`config.mk`:
```
export PLATFORM = asap7
export DESIGN_NAME = uart_tx_serializer_flat
export DESIGN_NICKNAME = d
export VERILOG_FILES = /design/src/rtl/uart_pkg.sv /design/src/rtl/uart_tx_serializer_if.sv /design/src/rtl/uart_baud_counter.sv /design/src/rtl/uart_tx_serializer.sv /design/src/flat_wrapper.sv
export SDC_FILE = /design/constraint.sdc
export NUM_CORES = 1
export LEC_CHECK = 0
export ABC_AREA = 1
export CORE_MARGIN = 1
export CORE_UTILIZATION = 50
export CORNER = TC
export CTS_CLUSTER_SIZE = 24
export DETAILED_ROUTE_END_ITERATION = 7
export DONT_BUFFER_PORTS = 1
export GPL_TIMING_DRIVEN = 0
export PLACE_DENSITY = 0.69
export REMOVE_ABC_BUFFERS = 1
export SKIP_CTS_REPAIR_TIMING = 1
export SLEW_MARGIN = 40
export SYNTH_ARGS = -nofsm -noshare
export SYNTH_HDL_FRONTEND = slang
export SYNTH_SLANG_ARGS = --single-unit
```
`constraint.sdc`:
```
# times in ps, capacitances in fF
create_clock -name clk -period 250 [get_ports clk]
set_input_delay 25 -clock clk [delete_from_list [all_inputs] [get_ports clk]]
set_output_delay 25 -clock clk [all_outputs]
set_load 0.5 [all_outputs]
```
`src/rtl/uart_pkg.sv`:
```
`default_nettype none
// ============================================================================
// uart_pkg : shared UART states, parity-mode codes and line constants
// Rev 1.0
// ============================================================================
package uart_pkg;

  typedef enum logic [2:0] {
    IDLE   = 3'd0,
    START  = 3'd1,
    DATA   = 3'd2,
    PARITY = 3'd3,
    STOP   = 3'd4
  } uart_state_t;

  localparam logic [1:0] PAR_NONE = 2'b00;
  localparam logic [1:0] PAR_EVEN = 2'b01;
  localparam logic [1:0] PAR_ODD  = 2'b10;

  localparam logic TX_IDLE = 1'b1;

  // Words are zero-extended to 9 bits; the padding does not change the XOR.
  function automatic logic calc_parity(input logic [8:0] data, input logic [1:0] mode);
    return (mode == PAR_ODD) ? ~(^data) : (^data);
  endfunction

  function automatic logic parity_enabled(input logic [1:0] mode);
    return (mode == PAR_EVEN) || (mode == PAR_ODD);
  endfunction

endpackage
`default_nettype wire

```
`src/rtl/uart_tx_serializer_if.sv`:
```
`default_nettype none
// ============================================================================
// uart_tx_serializer_if : word handshake and serial line bundle
// Rev 1.0
// ============================================================================
interface uart_tx_serializer_if #(
  parameter int DATA_BITS = 8
);
  logic [DATA_BITS-1:0] in_data;
  logic                 in_valid;
  logic                 in_ready;
  logic [1:0]           parity_mode;
  logic                 two_stop;
  logic                 tx;
  logic                 busy;

  modport master (
    output in_data, in_valid, parity_mode, two_stop,
    input  in_ready, tx, busy
  );

  modport slave (
    input  in_data, in_valid, parity_mode, two_stop,
    output in_ready, tx, busy
  );
endinterface
`default_nettype wire

```
`src/rtl/uart_baud_counter.sv`:
```
`default_nettype none
// ============================================================================
// uart_baud_counter : free-running bit-period counter with bit_done strobe
// Rev 1.0
// ============================================================================
module uart_baud_counter #(
  parameter int CLKS_PER_BIT = 16,
  parameter int CNT_W        = $clog2(CLKS_PER_BIT)
) (
  input  logic clk,
  input  logic reset,
  input  logic clear,
  output logic bit_done
);
  localparam logic [CNT_W-1:0] c_last = CNT_W'(CLKS_PER_BIT - 1);

  logic [CNT_W-1:0] r_count;

  always_ff @(posedge clk) begin
    if (!reset || clear) begin
      r_count <= '0;
    end else if (r_count == c_last) begin
      r_count <= '0;
    end else begin
      r_count <= r_count + 1'b1;
    end
  end

  assign bit_done = !clear && (r_count == c_last);

endmodule
`default_nettype wire

```
`src/rtl/uart_tx_serializer.sv`:
```
`default_nettype none
// ============================================================================
// uart_tx_serializer : framed UART transmitter with valid/ready word input
// Rev 1.0
// ============================================================================
module uart_tx_serializer
  import uart_pkg::*;
#(
  parameter int DATA_BITS    = 8,
  parameter int CLKS_PER_BIT = 16,
  parameter int CNT_W        = $clog2(CLKS_PER_BIT)
) (
  input  logic                  clk,
  input  logic                  reset,
  uart_tx_serializer_if.slave   bus
);
  localparam int              BIDX_W     = $clog2(DATA_BITS + 1);
  localparam logic [BIDX_W-1:0] c_last_bit = BIDX_W'(DATA_BITS - 1);

  uart_state_t            r_state, w_state_next;
  logic [DATA_BITS-1:0]   r_shift, w_shift_next;
  logic [BIDX_W-1:0]      r_bit_idx, w_bit_idx_next;
  logic                   r_stop_idx, w_stop_idx_next;
  logic                   r_par_en, w_par_en_next;
  logic                   r_par_bit, w_par_bit_next;
  logic                   r_two_stop, w_two_stop_next;
  logic                   r_tx, w_tx_next;
  logic                   w_bit_done;
  logic                   w_last_stop;
  logic                   w_in_ready;
  logic                   w_accept;

  uart_baud_counter #(
    .CLKS_PER_BIT (CLKS_PER_BIT),
    .CNT_W        (CNT_W)
  ) u_baud (
    .clk      (clk),
    .reset    (reset),
    .clear    (r_state == IDLE),
    .bit_done (w_bit_done)
  );

  // Ready on the final stop cycle lets the next frame start with no idle gap.
  assign w_last_stop = (r_state == STOP) && w_bit_done && (!r_two_stop || r_stop_idx);
  assign w_in_ready  = (r_state == IDLE) || w_last_stop;
  assign w_accept    = bus.in_valid && w_in_ready;

  always_ff @(posedge clk) begin
    if (!reset) begin
      r_state    <= IDLE;
      r_shift    <= '0;
      r_bit_idx  <= '0;
      r_stop_idx <= 1'b0;
      r_par_en   <= 1'b0;
      r_par_bit  <= 1'b0;
      r_two_stop <= 1'b0;
      r_tx       <= TX_IDLE;
    end else begin
      r_state    <= w_state_next;
      r_shift    <= w_shift_next;
      r_bit_idx  <= w_bit_idx_next;
      r_stop_idx <= w_stop_idx_next;
      r_par_en   <= w_par_en_next;
      r_par_bit  <= w_par_bit_next;
      r_two_stop <= w_two_stop_next;
      r_tx       <= w_tx_next;
    end
  end

  always_comb begin
    w_state_next    = r_state;
    w_shift_next    = r_shift;
    w_bit_idx_next  = r_bit_idx;
    w_stop_idx_next = r_stop_idx;
    w_par_en_next   = r_par_en;
    w_par_bit_next  = r_par_bit;
    w_two_stop_next = r_two_stop;
    w_tx_next       = TX_IDLE;

    case (r_state)
      IDLE: ;
      START: begin
        if (w_bit_done) begin
          w_state_next   = DATA;
          w_bit_idx_next = '0;
        end
      end
      DATA: begin
        if (w_bit_done) begin
          w_shift_next = r_shift >> 1;
          if (r_bit_idx == c_last_bit) begin
            w_bit_idx_next  = '0;
            w_stop_idx_next = 1'b0;
            w_state_next    = r_par_en ? PARITY : STOP;
          end else begin
            w_bit_idx_next = r_bit_idx + 1'b1;
          end
        end
      end
      PARITY: begin
        if (w_bit_done) begin
          w_state_next    = STOP;
          w_stop_idx_next = 1'b0;
        end
      end
      STOP: begin
        if (w_bit_done) begin
          if (r_two_stop && !r_stop_idx) begin
            w_stop_idx_next = 1'b1;
          end else begin
            w_state_next = IDLE;
          end
        end
      end
      default: w_state_next = IDLE;
    endcase

    // Capture overrides the end-of-frame return to IDLE.
    if (w_accept) begin
      w_state_next    = START;
      w_shift_next    = bus.in_data;
      w_bit_idx_next  = '0;
      w_stop_idx_next = 1'b0;
      w_par_en_next   = parity_enabled(bus.parity_mode);
      w_par_bit_next  = calc_parity(9'(bus.in_data), bus.parity_mode);
      w_two_stop_next = bus.two_stop;
    end

    case (w_state_next)
      START:   w_tx_next = 1'b0;
      DATA:    w_tx_next = w_shift_next[0];
      PARITY:  w_tx_next = w_par_bit_next;
      default: w_tx_next = TX_IDLE;
    endcase
  end

  assign bus.tx       = r_tx;
  assign bus.busy     = (r_state != IDLE);
  assign bus.in_ready = w_in_ready;

endmodule
`default_nettype wire
```
`src/flat_wrapper.sv`:
```
// flat-port wrapper written by rule: the top's interface ports become plain ports
module uart_tx_serializer_flat import uart_pkg::*;
#(
  parameter int DATA_BITS    = 8,
  parameter int CLKS_PER_BIT = 16,
  parameter int CNT_W        = $clog2(CLKS_PER_BIT)
)
  (clk, reset, bus_in_data, bus_in_valid, bus_parity_mode, bus_two_stop, bus_in_ready, bus_tx, bus_busy);
  uart_tx_serializer_if #(.DATA_BITS(DATA_BITS)) bus_i ();
  input  logic clk;
  input  logic reset;
  input wire logic [$bits(bus_i.in_data)-1:0] bus_in_data;
  input wire logic [$bits(bus_i.in_valid)-1:0] bus_in_valid;
  input wire logic [$bits(bus_i.parity_mode)-1:0] bus_parity_mode;
  input wire logic [$bits(bus_i.two_stop)-1:0] bus_two_stop;
  output wire logic [$bits(bus_i.in_ready)-1:0] bus_in_ready;
  output wire logic [$bits(bus_i.tx)-1:0] bus_tx;
  output wire logic [$bits(bus_i.busy)-1:0] bus_busy;
  assign bus_i.in_data = bus_in_data;
  assign bus_i.in_valid = bus_in_valid;
  assign bus_i.parity_mode = bus_parity_mode;
  assign bus_i.two_stop = bus_two_stop;
  assign bus_in_ready = bus_i.in_ready;
  assign bus_tx = bus_i.tx;
  assign bus_busy = bus_i.busy;
  uart_tx_serializer #(.DATA_BITS(DATA_BITS), .CLKS_PER_BIT(CLKS_PER_BIT), .CNT_W(CNT_W)) u_core (.clk(clk), .reset(reset), .bus(bus_i));
endmodule
```
; After elaboration in Yosys (flattened, before gate mapping)
; Cells that the tools add are included.
[op_classes]
n_reduce_logical = 25
n_addsub = 2
bitwise = 2
n_eq_ne = 17
mux = 25
[ops]
columns = operator, n
row1 = two-way mux 3 bit, 8
row2 = two-way mux 8 bit, 3
row3 = case mux 3 bit (5 select lines), 1
row4 = equality test 3 x 2 -> 1 bit (second input constant), 4
row5 = two-way mux 4 bit, 3
row6 = inequality test 2 x 1 -> 1 bit (second input constant), 5
row7 = XOR reduction 9 bit, 1
row8 = adder 4 x 1 -> 4 bit (second input constant), 2
row9 = case mux 4 bit (2 select lines), 1
row10 = two-way mux 1 bit, 7
row11 = equality test 3 x 1 -> 1 bit (second input constant), 2
row12 = case mux 1 bit (3 select lines), 2
row13 = AND reduction 6 bit, 1
row14 = nonzero test 2 bit, 3
row15 = nonzero test 3 bit, 2
row16 = logical AND 1 bit, 5
row17 = equality test 4 x 3 -> 1 bit (second input constant), 1
row18 = equality test 4 bit (second input constant), 1
row19 = logical NOT 1 bit, 4
row20 = logical OR 1 bit, 4
row21 = OR reduction 2 bit, 2
row22 = equality test 3 bit (second input constant), 1
row23 = logical NOT 3 bit, 1
row24 = AND reduction 3 bit, 1
row25 = other kinds (5), 6
[word_totals]
elab_cells = 81
output_inout_bits = 3
regBits = 24

; Depth between registers and ports, before layout
; Gate-level depths: netlist (run 1).
[logic_depth]
depth_word = 10
ltp_mapped = 11
ltp_nobuf = 11

; By module
; A second synthesis (run 1) with hierarchy kept.
[unflattened]
cells_unflattened = 184
hier_area_um2 = 21.812
[by_module_without_submodules]
columns = mod, area_per_inst_um2, instances, seq_area_each_um2, cells_each
row1 = uart_tx_serializer, 18.794, 1, 5.832, 159
row2 = uart_baud_counter, 3.018, 1, 1.166, 25

; Least setup slack after synthesis (run 1)
; OpenSTA, ideal clock, no wires.
[synth_path]
path_type = flip-flop to flip-flop
from = reg u_core.r_state[0]
to = reg u_core.r_tx (netlist: u_core.bus.tx)
setup_slack_ps = -20.0
arrival_time_ps = 249.3
setup_time_ps = 20.7
t_required_ps = 229.3
stages_incl_launch_ff = 10
path_cell_list = DFFHQNx1 -> INVx2 -> OR3x1 -> BUFx3 -> OAI21x1 -> NAND2x2 -> BUFx6f -> AOI21x1 -> NOR3x1 -> OAI21x1
[synth_via]
elab_chain_len = 10
word_cells_on_any_way = 27
[synth_rtl]
columns = element, line
row1 = start: declaration, uart_tx_serializer.sv:20  ; uart_state_t r_state, w_state_next;
row2 = start signal: assignment, uart_tx_serializer.sv:59  ; r_state <= w_state_next;
row3 = logical NOT 3 bit, "uart_tx_serializer.sv:39, uart_tx_serializer.sv:45"
row4 = logical NOT 1 bit, uart_baud_counter.sv:29  ; assign bit_done = !clear && (r_count == c_last);
row5 = logical AND 1 bit, uart_baud_counter.sv:29
row6 = logical AND 1 bit (2 in a row), uart_tx_serializer.sv:44  ; assign w_last_stop = (r_state == STOP) && w_bit_done && (!r_two_stop || r_stop_idx);
row7 = logical OR 1 bit (*), uart_tx_serializer.sv:45  ; assign w_in_ready = (r_state == IDLE) || w_last_stop;
row8 = via bus_in_ready, flat_wrapper.sv:16  ; output wire logic [$bits(bus_i.in_ready)-1:0] bus_in_ready;
row9 = logical AND 1 bit (*), uart_tx_serializer.sv:46  ; assign w_accept = bus.in_valid && w_in_ready;
row10 = two-way mux 3 bit, uart_tx_serializer.sv:119  ; if (w_accept) begin
row11 = equality test 3 x 2 -> 1 bit or equality test 3 x 1 -> 1 bit (tied branches), uart_tx_serializer.sv:129  ; case (w_state_next)
row12 = case mux 1 bit (3 select lines) (*), uart_tx_serializer.sv:129
row13 = end signal: assignment, uart_tx_serializer.sv:66  ; r_tx <= w_tx_next;
row14 = end: declaration, uart_tx_serializer.sv:27  ; logic r_tx, w_tx_next;
; Mark *: on every way through the listed nets, which the timed path passes. The rest lies on a longest branch. The select of a mux whose other input is x is not followed.
; A chain may end at the register's enable or synchronous reset.

; Worst setup path after layout (run 1)
[layout_path]
from = reg u_core.r_state[2]
to = reg u_core.r_tx (netlist: u_core.bus.tx)
; The elaborated chain is that of the path after synthesis.

==> results of run 1 <==
-- registers in the layout, indices dropped and copies added, names as in the netlist --
register	count
u_core.r_bit_idx	4
u_core.r_stop_idx	1
u_core.r_shift	8
u_core.u_baud.r_count	4
u_core.bus.tx	1
u_core.r_two_stop	1
u_core.r_state	3
u_core.r_par_bit	1
u_core.r_par_en	1
-- stage by stage --
step           worst slack (ps)  cell area [um2]  utilization (%)
5_1_grt                   -40.6             25.0             62.0
6_report                  -31.3             25.0             62.0
3_3_place_gp              -60.4             22.4             55.6
3_5_place_dp              -61.4             22.4             55.6
4_1_cts                   -61.8             22.7             56.4
2_1_floorplan             -29.3             21.0                -
-- final cells by class --
| type | instances | area [um2] | area share [%] |
|---|---|---|---|
| multi-input cells | 120 | 12.8 | 51.3 |
| flip-flops and latches | 24 | 7.03 | 28.2 |
| repair buffers | 20 | 1.75 | 7.01 |
| inverters | 35 | 1.69 | 6.78 |
| well taps | 46 | 1.34 | 5.37 |
| clock buffers | 4 | 0.335 | 1.34 |
-- Yosys cell counts, drive strengths merged, types with 4 or more instances --
library cell	count
AND3	15
BUF	4
NAND2	21
OA21	18
XOR2	5
DFFHQN	24
AND2	5
AOI21	4
AO32	7
NOR2	15
AO21	5
INV	35
OAI21	8
-- layer usage --
metal / share of wire [%] / up-vias / global-route usage [%]
M7: 0 / - / 0
M6: 0 / 0 / 0
M5: 3.7 / 0 / 2.11
M4: 9.6 / 14 / 2.42
M3: 49 / 75 / 12.2
M2: 37 / 754 / 12.7
M1: - / 638 / -
-- cell families (layout without fill, tap and decap cells) --
kind of cell,after synthesis,after routing,share of synthesized area (%)
simple gates,65,66,29.1
compound gates,45,46,22.9
buf+inv,39,59,9.33
flops,24,24,32.7
xor+xnor,8,8,5.99
-- worst paths after layout --
| path | start | to | slack, ps | depth (start not counted) |
|---|---|---|---|---|
| min reg2reg | u_core.r_bit_idx[2] | u_core.r_bit_idx[2] | 52 | 1 |
| max reg2reg | u_core.r_state[2] | u_core.bus.tx | -31 | 9 |
| max | u_core.r_state[2] | u_core.bus.tx | -31 | 9 |
| min | reset | u_core.r_shift[4] | -34 | 1 |
-- power breakdown --
| group | total, mW | internal (mW) | switching, mW |
|---|---|---|---|
| Combinational | 0.0510 | 0.0250 | 0.0259 |
| Sequential | 0.122 | 0.119 | 0.00250 |
| Clock | 0.0548 | 0.0197 | 0.0351 |
| Total | 0.228 | 0.164 | 0.0635 |
==> qor.txt, run 1 <==
Post-route setup slack: -31.3 ps
Global-route wire length before repair: 551 um
I/O Pins: 17
Slew at the pin with the worst max-slew slack: 58.4 ps
Hold Vio Cnt, Final: 17
Final Max Slew Viols: 0
Die area: 73.0 um2
Drc violations: 0
Routability congestion estimate: 0.530
PwrDens: 9120 nW/um2
Avg Inst Size Synth: 0.118 um2
Dpl hpwl: 257 um
Highest-count cells in the layout ignoring fill and taps: 27 x INVx1, 22 x DFFHQNx1, 18 x OA21x2
Largest net degree at the start of global routing: 17
Cells after Synth: 181
Initial DRC count: 44
Maxcap violations: 0
Leakage: 22.3 nW
Crit path arrival time: 322 ps
Final non-filler cell total: 249
Cell Rows: 23
Relative slew slack: 81.7%
Tot Pwr: 0.228 mW
CP max FO: 8
Distinct cell type count after synthesis: 27
Final setup viols: 17
Final Skew: 5.09 ps
Nets: 218
Synth top area share: 32.7%
Buffers added on ports: 0
Synth-to-layout area growth: 16.5%
Die width: 8.54 um
Die Span Y: 8.54 um
GRT Total Usage: 6.03%
WP buf/inv: 2
Deepest clock path buffer count: 2
CP required: 290 ps
Startpoint types: flop
Hold_ws: -34.2 ps
Total gr overflow: 0
TritonCTS clock tree: done
Total Wirelength: 356 um
M3 WL: 175 um
M2 wire length: 133 um
Leading area contributor after synthesis: DFFHQNx1
Starting Density: 53.2%
Most common cell after layout, fill and taps aside: INVx1
Placed Cells: 223
Kind of critical path: reg2reg
Worst-path cell chain: INVx3 > AND3x4 > NAND2x2 > OAI21x1 > NAND2x2 > BUFx3 > AOI21x1 > NOR3x1 > OAI21x1
Status: finished, violations left
Cell Area, Synth: 21.4 um2
Proportion of layout cells with a drive suffix above 1: 36.5%
Vias post-DR: 1481
CP top delay family: simple AND/OR/NAND/NOR gates
DR vias/cell: 5.95
Setup TNS: -370 ps
Top FF cell, synth: DFFHQNx1
M4 wire len: 34 um
Num Clock Sinks: 24
#FFs+latches synth: 24
Synth warn: 1
Vias in the first global route: 1385
Drt first pass iters: 2
Tcrit/Tclk final: 113%
Critical Path Slowest Stage Cell: DFFHQNx1
Core box area: 40.2 um2
ANT cells: 0
Slowest stage delay, CP: 69 ps
Max Fclk: 3.56 GHz
Register area share after synthesis: 32.7%
Clock transition at path regs: 43 ps
Failing checks: hold timing, setup timing
Area contributors post-synth: DFFHQNx1 33%, OA21x2 8.6%, NAND2x1 7.8%
Worst-Skew Late Latency: 50 ps
Final antenna-violating net count: 0
CTS buffer count: 3
CTS root buffer: BUFx2
Post-synthesis async set-or-reset flop share: 0%
RSZ-0062 raised after global routing: yes
CP endpoint kind: flop
Min-delay worst type: in2reg
Htree depth: 1
Fill count: 226
Peak VDD IR: 3530 uV
Wirelength per Cell: 1.43 um
Min cycle time layout: 281 ps
Power figures use the tool's default switching activity.
==> run 2: changes to the inputs <==
--- a/config.mk
+++ b/config.mk
@@ -5,7 +5,6 @@
 export SDC_FILE = /design/constraint.sdc
 export NUM_CORES = 1
 export LEC_CHECK = 0
-export ABC_AREA = 1
 export CORE_MARGIN = 1
 export CORE_UTILIZATION = 50
 export CORNER = TC
==> qor.txt, run 2 <==
Status: finished, violations left
Failing checks: hold timing, setup timing
Largest register by flop count: u_core.r_shift
Worst-Skew Late Latency: 50 ps (about the same)
Final Skew: 4.15 ps (-0.939 ps)
XOR/XNOR Fraction of Synth Area: 8.32% (+2.3 points)
CTS root buffer: BUFx2
Wirelength per Cell: 1.55 um (+8.2%)
Vias in the first global route: 1191 (-14%)
TritonCTS clock tree: done
Hold Vio Cnt, Final: 16 (-1)
Total Wirelength: 325 um (-8.7%)
Area contributors post-synth: DFFHQNx1 36%, AND3x1 6.4%, XNOR2x2 5.8%
Vias post-DR: 1382 (-6.7%)
Buffers added on ports: 0 (unchanged)
Fin util: 59.7% (-2.3 points)
Cell Rows: 22 (-4.3%)
Drt first pass iters: 3 (+1)
Total gr overflow: 0 (unchanged)
Final setup viols: 18 (+1)
Kind of critical path: reg2reg
Peak VDD IR: 3310 uV (-6.1%)
DR vias/cell: 6.58 (+11%)
Hold path start: reset
Avg Inst Size Synth: 0.127 um2 (+7.2%)
Htree depth: 1 (unchanged)
Post-route setup slack: -37.2 ps (-5.87 ps)
CP endpoint kind: flop
Routability congestion estimate: 0.507 (-4.4%)
Die area: 67.4 um2 (-7.7%)
Max FFs per register: 8 (unchanged)
Clock transition at path regs: 42 ps (about the same)
Global-route wire length before repair: 502 um (-8.9%)
R2r setup slk: -37 ps (-6 ps)
Hold_ws: -32.4 ps (+1.79 ps)
Starting Density: 52.7% (-0.51 points)
Cells after Synth: 152 (-16%)
Highest-count cells in the layout ignoring fill and taps: 23 x DFFHQNx1, 19 x INVx1, 14 x BUFx3
Crit path arrival time: 330 ps (+8 ps)
Synth top area share: 36.3% (+3.6 points)
R2R depth: 6 (-3)
Maxcap violations: 0 (unchanged)
M3 WL: 155 um (-11%)
Core box area: 36.6 um2 (-9.1%)
M4 wire len: 32 um (-5.9%)
Die width: 8.21 um (-3.9%)
Startpoint types: flop
Top FF cell, synth: DFFHQNx1
Leakage: 19.5 nW (-13%)
Final antenna-violating net count: 0 (unchanged)
Drc violations: 0 (unchanged)
Largest net degree at the start of global routing: 16 (-1)
RSZ-0062 raised after global routing: yes
Nets: 181 (-17%)
#FFs+latches synth: 24 (unchanged)
Compound-Gate Fraction of Synth Area: 21.4% (-1.5 points)
M2 wire length: 130 um (-2.3%)
Finished Cell Area: 21.8 um2 (-13%)
CTS buffer count: 3 (unchanged)
Post-synthesis adder-cell area fraction: 0% (unchanged)
I/O Pins: 17 (unchanged)
Register area share after synthesis: 36.3% (+3.6 points)
Setup TNS: -361 ps (+9.05 ps)
Cell Area, Synth: 19.3 um2 (-10%)
Relative slew slack: 77.7% (-4.1 points)
Proportion of layout cells with a drive suffix above 1: 39.8% (+3.3 points)
Fraction of the mapped netlist area in simple logic gates: 26.5% (-2.7 points)
Min cycle time layout: 287 ps (+5.87 ps)
Main combinational cell family by area after synthesis: simple AND/OR/NAND/NOR gates
Reg2Reg Capture Point: u_core.bus.tx
Fill count: 197 (-13%)
Tcrit/Tclk final: 115% (+2.3 points)
Setup crit end: u_core.bus.tx
Distinct cell type count after synthesis: 26 (-3.7%)
GRT Total Usage: 5.83% (-0.19 points)
Leading area contributor after synthesis: DFFHQNx1
Min-delay worst type: in2reg
Post-DP Area: 19.9 um2 (-11%)
Most common cell after layout, fill and taps aside: DFFHQNx1
Most common cell in the netlist: DFFHQNx1
Synth warn: 1 (unchanged)
Final Max Slew Viols: 0 (unchanged)
Critical Path Start: u_core.u_baud.r_count[0]
Top cells by count, synth: 24 x DFFHQNx1, 19 x INVx1, 14 x AND3x1
Initial DRC count: 9 (-80%)
ANT cells: 0 (unchanged)
Max Fclk: 3.48 GHz (-2.0%)
Post-synthesis async set-or-reset flop share: 0% (unchanged)
Deepest clock path buffer count: 2 (unchanged)
PwrDens: 10700 nW/um2 (+17%)
Crit Reg-Reg Startpoint: u_core.u_baud.r_count[0]
Die Span Y: 8.21 um (-3.9%)
CP max FO: 8 (unchanged)
Synth-to-layout area growth: 13.2%
CP required: 293 ps (+2 ps)
Dpl hpwl: 226 um (-12%)
Num Clock Sinks: 24 (unchanged)
Slew at the pin with the worst max-slew slack: 71.5 ps (+13.1 ps)
Leading registers by flop count: u_core.r_shift: 8 flops, u_core.r_bit_idx: 4 flops, u_core.u_baud.r_count: 4 flops
## run 2: cell types whose count changed after synthesis, sizes merged, moves of 5 or more
cell   delta
NOR2      -6
INV      -16
OAI21     -5
OA21      -8
OA211     +5
NAND2    -12
## run 2: cells by family (layout without fill, tap and decap cells)
family                    Yosys count  count (layout)
and+or+nand+nor                    57              57
AOI/OAI and AO/OA                  36              36
buffers and inverters              25              39
DFF                                24              24
xor gates and xnor gates           10              10
## run 2: power by group
| group | leakage, nW | switching [mW] | internal [mW] |
|---|---|---|---|
| combinational | 13.8 | 0.0206 | 0.0311 |
| clock | 0.341 | 0.0355 | 0.0197 |
| sequential | 5.39 | 0.00342 | 0.122 |
## run 2: worst max-delay path, stage by stage (launching register included)
cell,delay (ps)
DFFHQNx1,65
OR4x2,62
OR4x2,57
NAND2x1,15
OA211x2,27
AO21x1,18
OA222x2,34
## run 2: final cells by class
cell class | instances | area, um2 | share of cell area, %
inverter | 19 | 0.831 | 3.81
tap | 44 | 1.28 | 5.88
clock buffer | 4 | 0.335 | 1.54
sequential | 24 | 7.01 | 32.1
timing repair buffer | 16 | 1.44 | 6.61
multi-input combinational | 103 | 10.9 | 50.0
## run 2: metrics by stage
stage	instances	hold WS (ps)	total power, mW	setup slack (ps)
6_report	210	-32.4	0.233	-37.2
5_1_grt	210	-34.8	0.238	-43.9
4_1_cts	194	-32.7	0.224	-63.9
3_5_place_dp	190	29.4	0.175	-63.8
3_3_place_gp	190	29.4	0.175	-62.8
2_1_floorplan	146	28.1	0.172	-46.3
## run 2: routing by layer
layer | up-vias | global-route usage, % | part of all wire (%)
M2 | 744 | 12.9 | 40
M3 | 75 | 11.4 | 48
M7 | - | 0 | 0
M5 | 0 | 1.87 | 2.2
M1 | 555 | - | -
M4 | 8 | 2.33 | 9.8
M6 | 0 | 0 | 0
## run 2: worst min-delay path by stage
| stage | depth (start not counted) | slack (ps) | endpoint |
|---|---|---|---|
| floorplan | 1 | 28 | u_core.r_par_bit |
| global placement | 1 | 29 | u_core.r_shift[1] |
| detailed placement | 1 | 29 | u_core.r_shift[1] |
| CTS | 1 | -33 | u_core.r_shift[1] |
| global route | 1 | -35 | u_core.r_shift[2] |
| finish | 1 | -32 | u_core.r_shift[1] |
==> run 3: changes to the inputs <==
--- a/config.mk
+++ b/config.mk
@@ -8,11 +8,11 @@
 export CORE_MARGIN = 1
 export CORE_UTILIZATION = 50
 export CORNER = TC
-export CTS_CLUSTER_SIZE = 24
+export CTS_CLUSTER_SIZE = 20
 export DETAILED_ROUTE_END_ITERATION = 7
 export DONT_BUFFER_PORTS = 1
 export GPL_TIMING_DRIVEN = 0
-export PLACE_DENSITY = 0.69
+export PLACE_DENSITY = 0.67
 export REMOVE_ABC_BUFFERS = 1
 export SKIP_CTS_REPAIR_TIMING = 1
 export SLEW_MARGIN = 40
==> constraint.sdc (replaced) <==
# times in ps, capacitances in fF
create_clock -name clk -period 300 [get_ports clk]
set_input_delay 30 -clock clk [delete_from_list [all_inputs] [get_ports clk]]
set_output_delay 30 -clock clk [all_outputs]
set_load 0.5 [all_outputs]
==> qor.txt, run 3 (synthesis results as in run 2) <==
Status: finished, final reports clean
Die area: 67.4 um2 (unchanged)
M3 WL: 163 um (+5.2%)
Die Span Y: 8.21 um (unchanged)
Final setup viols: 0 (-18)
Buffers added on ports: 0 (unchanged)
Drt first pass iters: 3 (unchanged)
Synth-to-layout area growth: 14.4%
Initial DRC count: 25 (+16)
Comb pwr share: 23.2% (+1.0 points)
Net switching power: 0.0501 mW (-16%)
M2 wire length: 125 um (-3.8%)
M4 wire len: 23 um (-28%)
Leading registers by flop count: u_core.r_shift: 8 flops, u_core.r_bit_idx: 4 flops, u_core.u_baud.r_count: 4 flops
Placed Cells: 190 (unchanged)
R2r setup slk: 7 ps (+44 ps)
Nets: 185 (+2.2%)
Startpoint types: flop
Min cycle time layout: 293 ps (+6.23 ps)
WHS Path Cells: 3 (+2)
Slew at the pin with the worst max-slew slack: 81.5 ps (+10.0 ps)
Final Max Slew Viols: 0 (unchanged)
CTS buffer count: 3 (unchanged)
Fill count: 190 (-3.6%)
TritonCTS clock tree: done
Largest register by flop count: u_core.r_shift
Hold Vio Cnt, Final: 0 (-16)
Proportion of layout cells with a drive suffix above 1: 40.6% (+0.83 points)
Worst-Skew Late Latency: 49 ps (about the same)
Deepest clock path buffer count: 2 (unchanged)
Hold_ws: 10.6 ps (+42.9 ps)
Vias post-DR: 1343 (-2.8%)
Relative slew slack: 74.5% (-3.1 points)
Min-delay worst type: in2reg
Htree depth: 1 (unchanged)
R2R depth: 6 (unchanged)
Cell Rows: 22 (unchanged)
Kind of critical path: reg2reg
Starting Density: 52.7% (unchanged)
Finished Cell Area: 22.0 um2 (+1.0%)
Core box area: 36.6 um2 (unchanged)
Fin util: 60.3% (+0.60 points)
Clock transition at path regs: 41 ps (about the same)
Tcrit/Tclk final: 97.8% (-17 points)
CP endpoint kind: flop
Critical Path Start: u_core.u_baud.r_count[0]
GRT Total Usage: 6.03% (+0.20 points)
Die width: 8.21 um (unchanged)
Routability congestion estimate: 0.487 (-3.9%)
Vias in the first global route: 1261 (+5.9%)
Final Skew: 3.96 ps (-0.189 ps)
Reg2Reg Capture Point: u_core.bus.tx
Total Wirelength: 325 um (unchanged)
Max Fclk: 3.41 GHz (-2.1%)
Max FFs per register: 8 (unchanged)
Wirelength per Cell: 1.52 um (-1.9%)
Global-route wire length before repair: 519 um (+3.4%)
CP required: 342 ps (+50 ps)
ANT cells: 0 (unchanged)
Switching share of total power: 25.6% (+0.063 points)
Highest-count cells in the layout ignoring fill and taps: 24 x DFFHQNx1, 19 x INVx1, 13 x AND3x1
Peak VDD IR: 2520 uV (-24%)
CTS root buffer: BUFx2
Hold EP: u_core.r_shift[7]
Crit Reg-Reg Startpoint: u_core.u_baud.r_count[0]
Largest net degree at the start of global routing: 16 (unchanged)
Most common cell after layout, fill and taps aside: DFFHQNx1
Total gr overflow: 0 (unchanged)
Clock network fraction of total power: 23.2% (-0.5 points)
Leakage: 19.3 nW (-1.2%)
PwrDens: 8880 nW/um2 (-17%)
I/O Pins: 17 (unchanged)
Internal Power: 0.146 mW (-16%)
Maxcap violations: 0 (unchanged)
CP max FO: 8 (unchanged)
Final antenna-violating net count: 0 (unchanged)
Seq pwr share: 53.6% (-0.5 points)
Post-DP Area: 19.9 um2 (unchanged)
DR vias/cell: 6.28 (-4.6%)
Dpl hpwl: 231 um (+2.1%)
Hold path start: bus_in_data[7]
Num Clock Sinks: 24 (unchanged)
Crit path arrival time: 336 ps (+6 ps)
Drc violations: 0 (unchanged)
Final non-filler cell total: 214 (+1.9%)
run 3: worst max path at each step:
stage,endpoint,slack (ps),cells past startpoint
floorplan,u_core.bus.tx,4,6
global placement,u_core.bus.tx,-13,6
detailed placement,u_core.bus.tx,-13,6
CTS,u_core.bus.tx,-14,6
global route,u_core.bus.tx,-2,6
finish,u_core.bus.tx,7,6
run 3: critical path, cell delays in order, from the launching register on:
cell	delay [ps]
DFFHQNx1	69
OR4x2	62
AOI211x1	31
OA21x2	43
BUFx6f	25
AND2x2	22
OA222x2	32
run 3: area by class of cell:
type	count	area, um2	area share (%)
timing repair buffer	20	1.74	7.87
tap	44	1.28	5.82
clock buffer	4	0.335	1.52
multi-input combinational	103	10.9	49.3
sequential	24	7.00	31.7
inverter	19	0.831	3.77
run 3: power by group through the flow:
| stage | combinational [mW] | clock (mW) | sequential [mW] |
|---|---|---|---|
| 3_3_place_gp | 0.0363 | 0 | 0.109 |
| 4_1_cts | 0.0368 | 0.0460 | 0.105 |
| 3_5_place_dp | 0.0366 | 0 | 0.110 |
| 6_report | 0.0455 | 0.0454 | 0.105 |
| 2_1_floorplan | 0.0338 | 0 | 0.109 |
| 5_1_grt | 0.0477 | 0.0483 | 0.105 |
run 3: through the flow:
step	TNS [ps]	total power, mW	setup slack, ps
global route	-3.29	0.201	-2.14
floorplan	0	0.143	3.73
finish	0	0.196	6.61
CTS	-17.6	0.188	-14.2
global placement	-14.2	0.146	-12.7
detailed placement	-15.5	0.146	-13.4
run 3: layer usage:
layer / track usage [%] / share of wire (%)
M3: 12.8 / 50
M2: 12.3 / 38
M4: 1.90 / 7.1
M6: 0 / 0
M5: 2.38 / 4.0
M7: 0 / 0
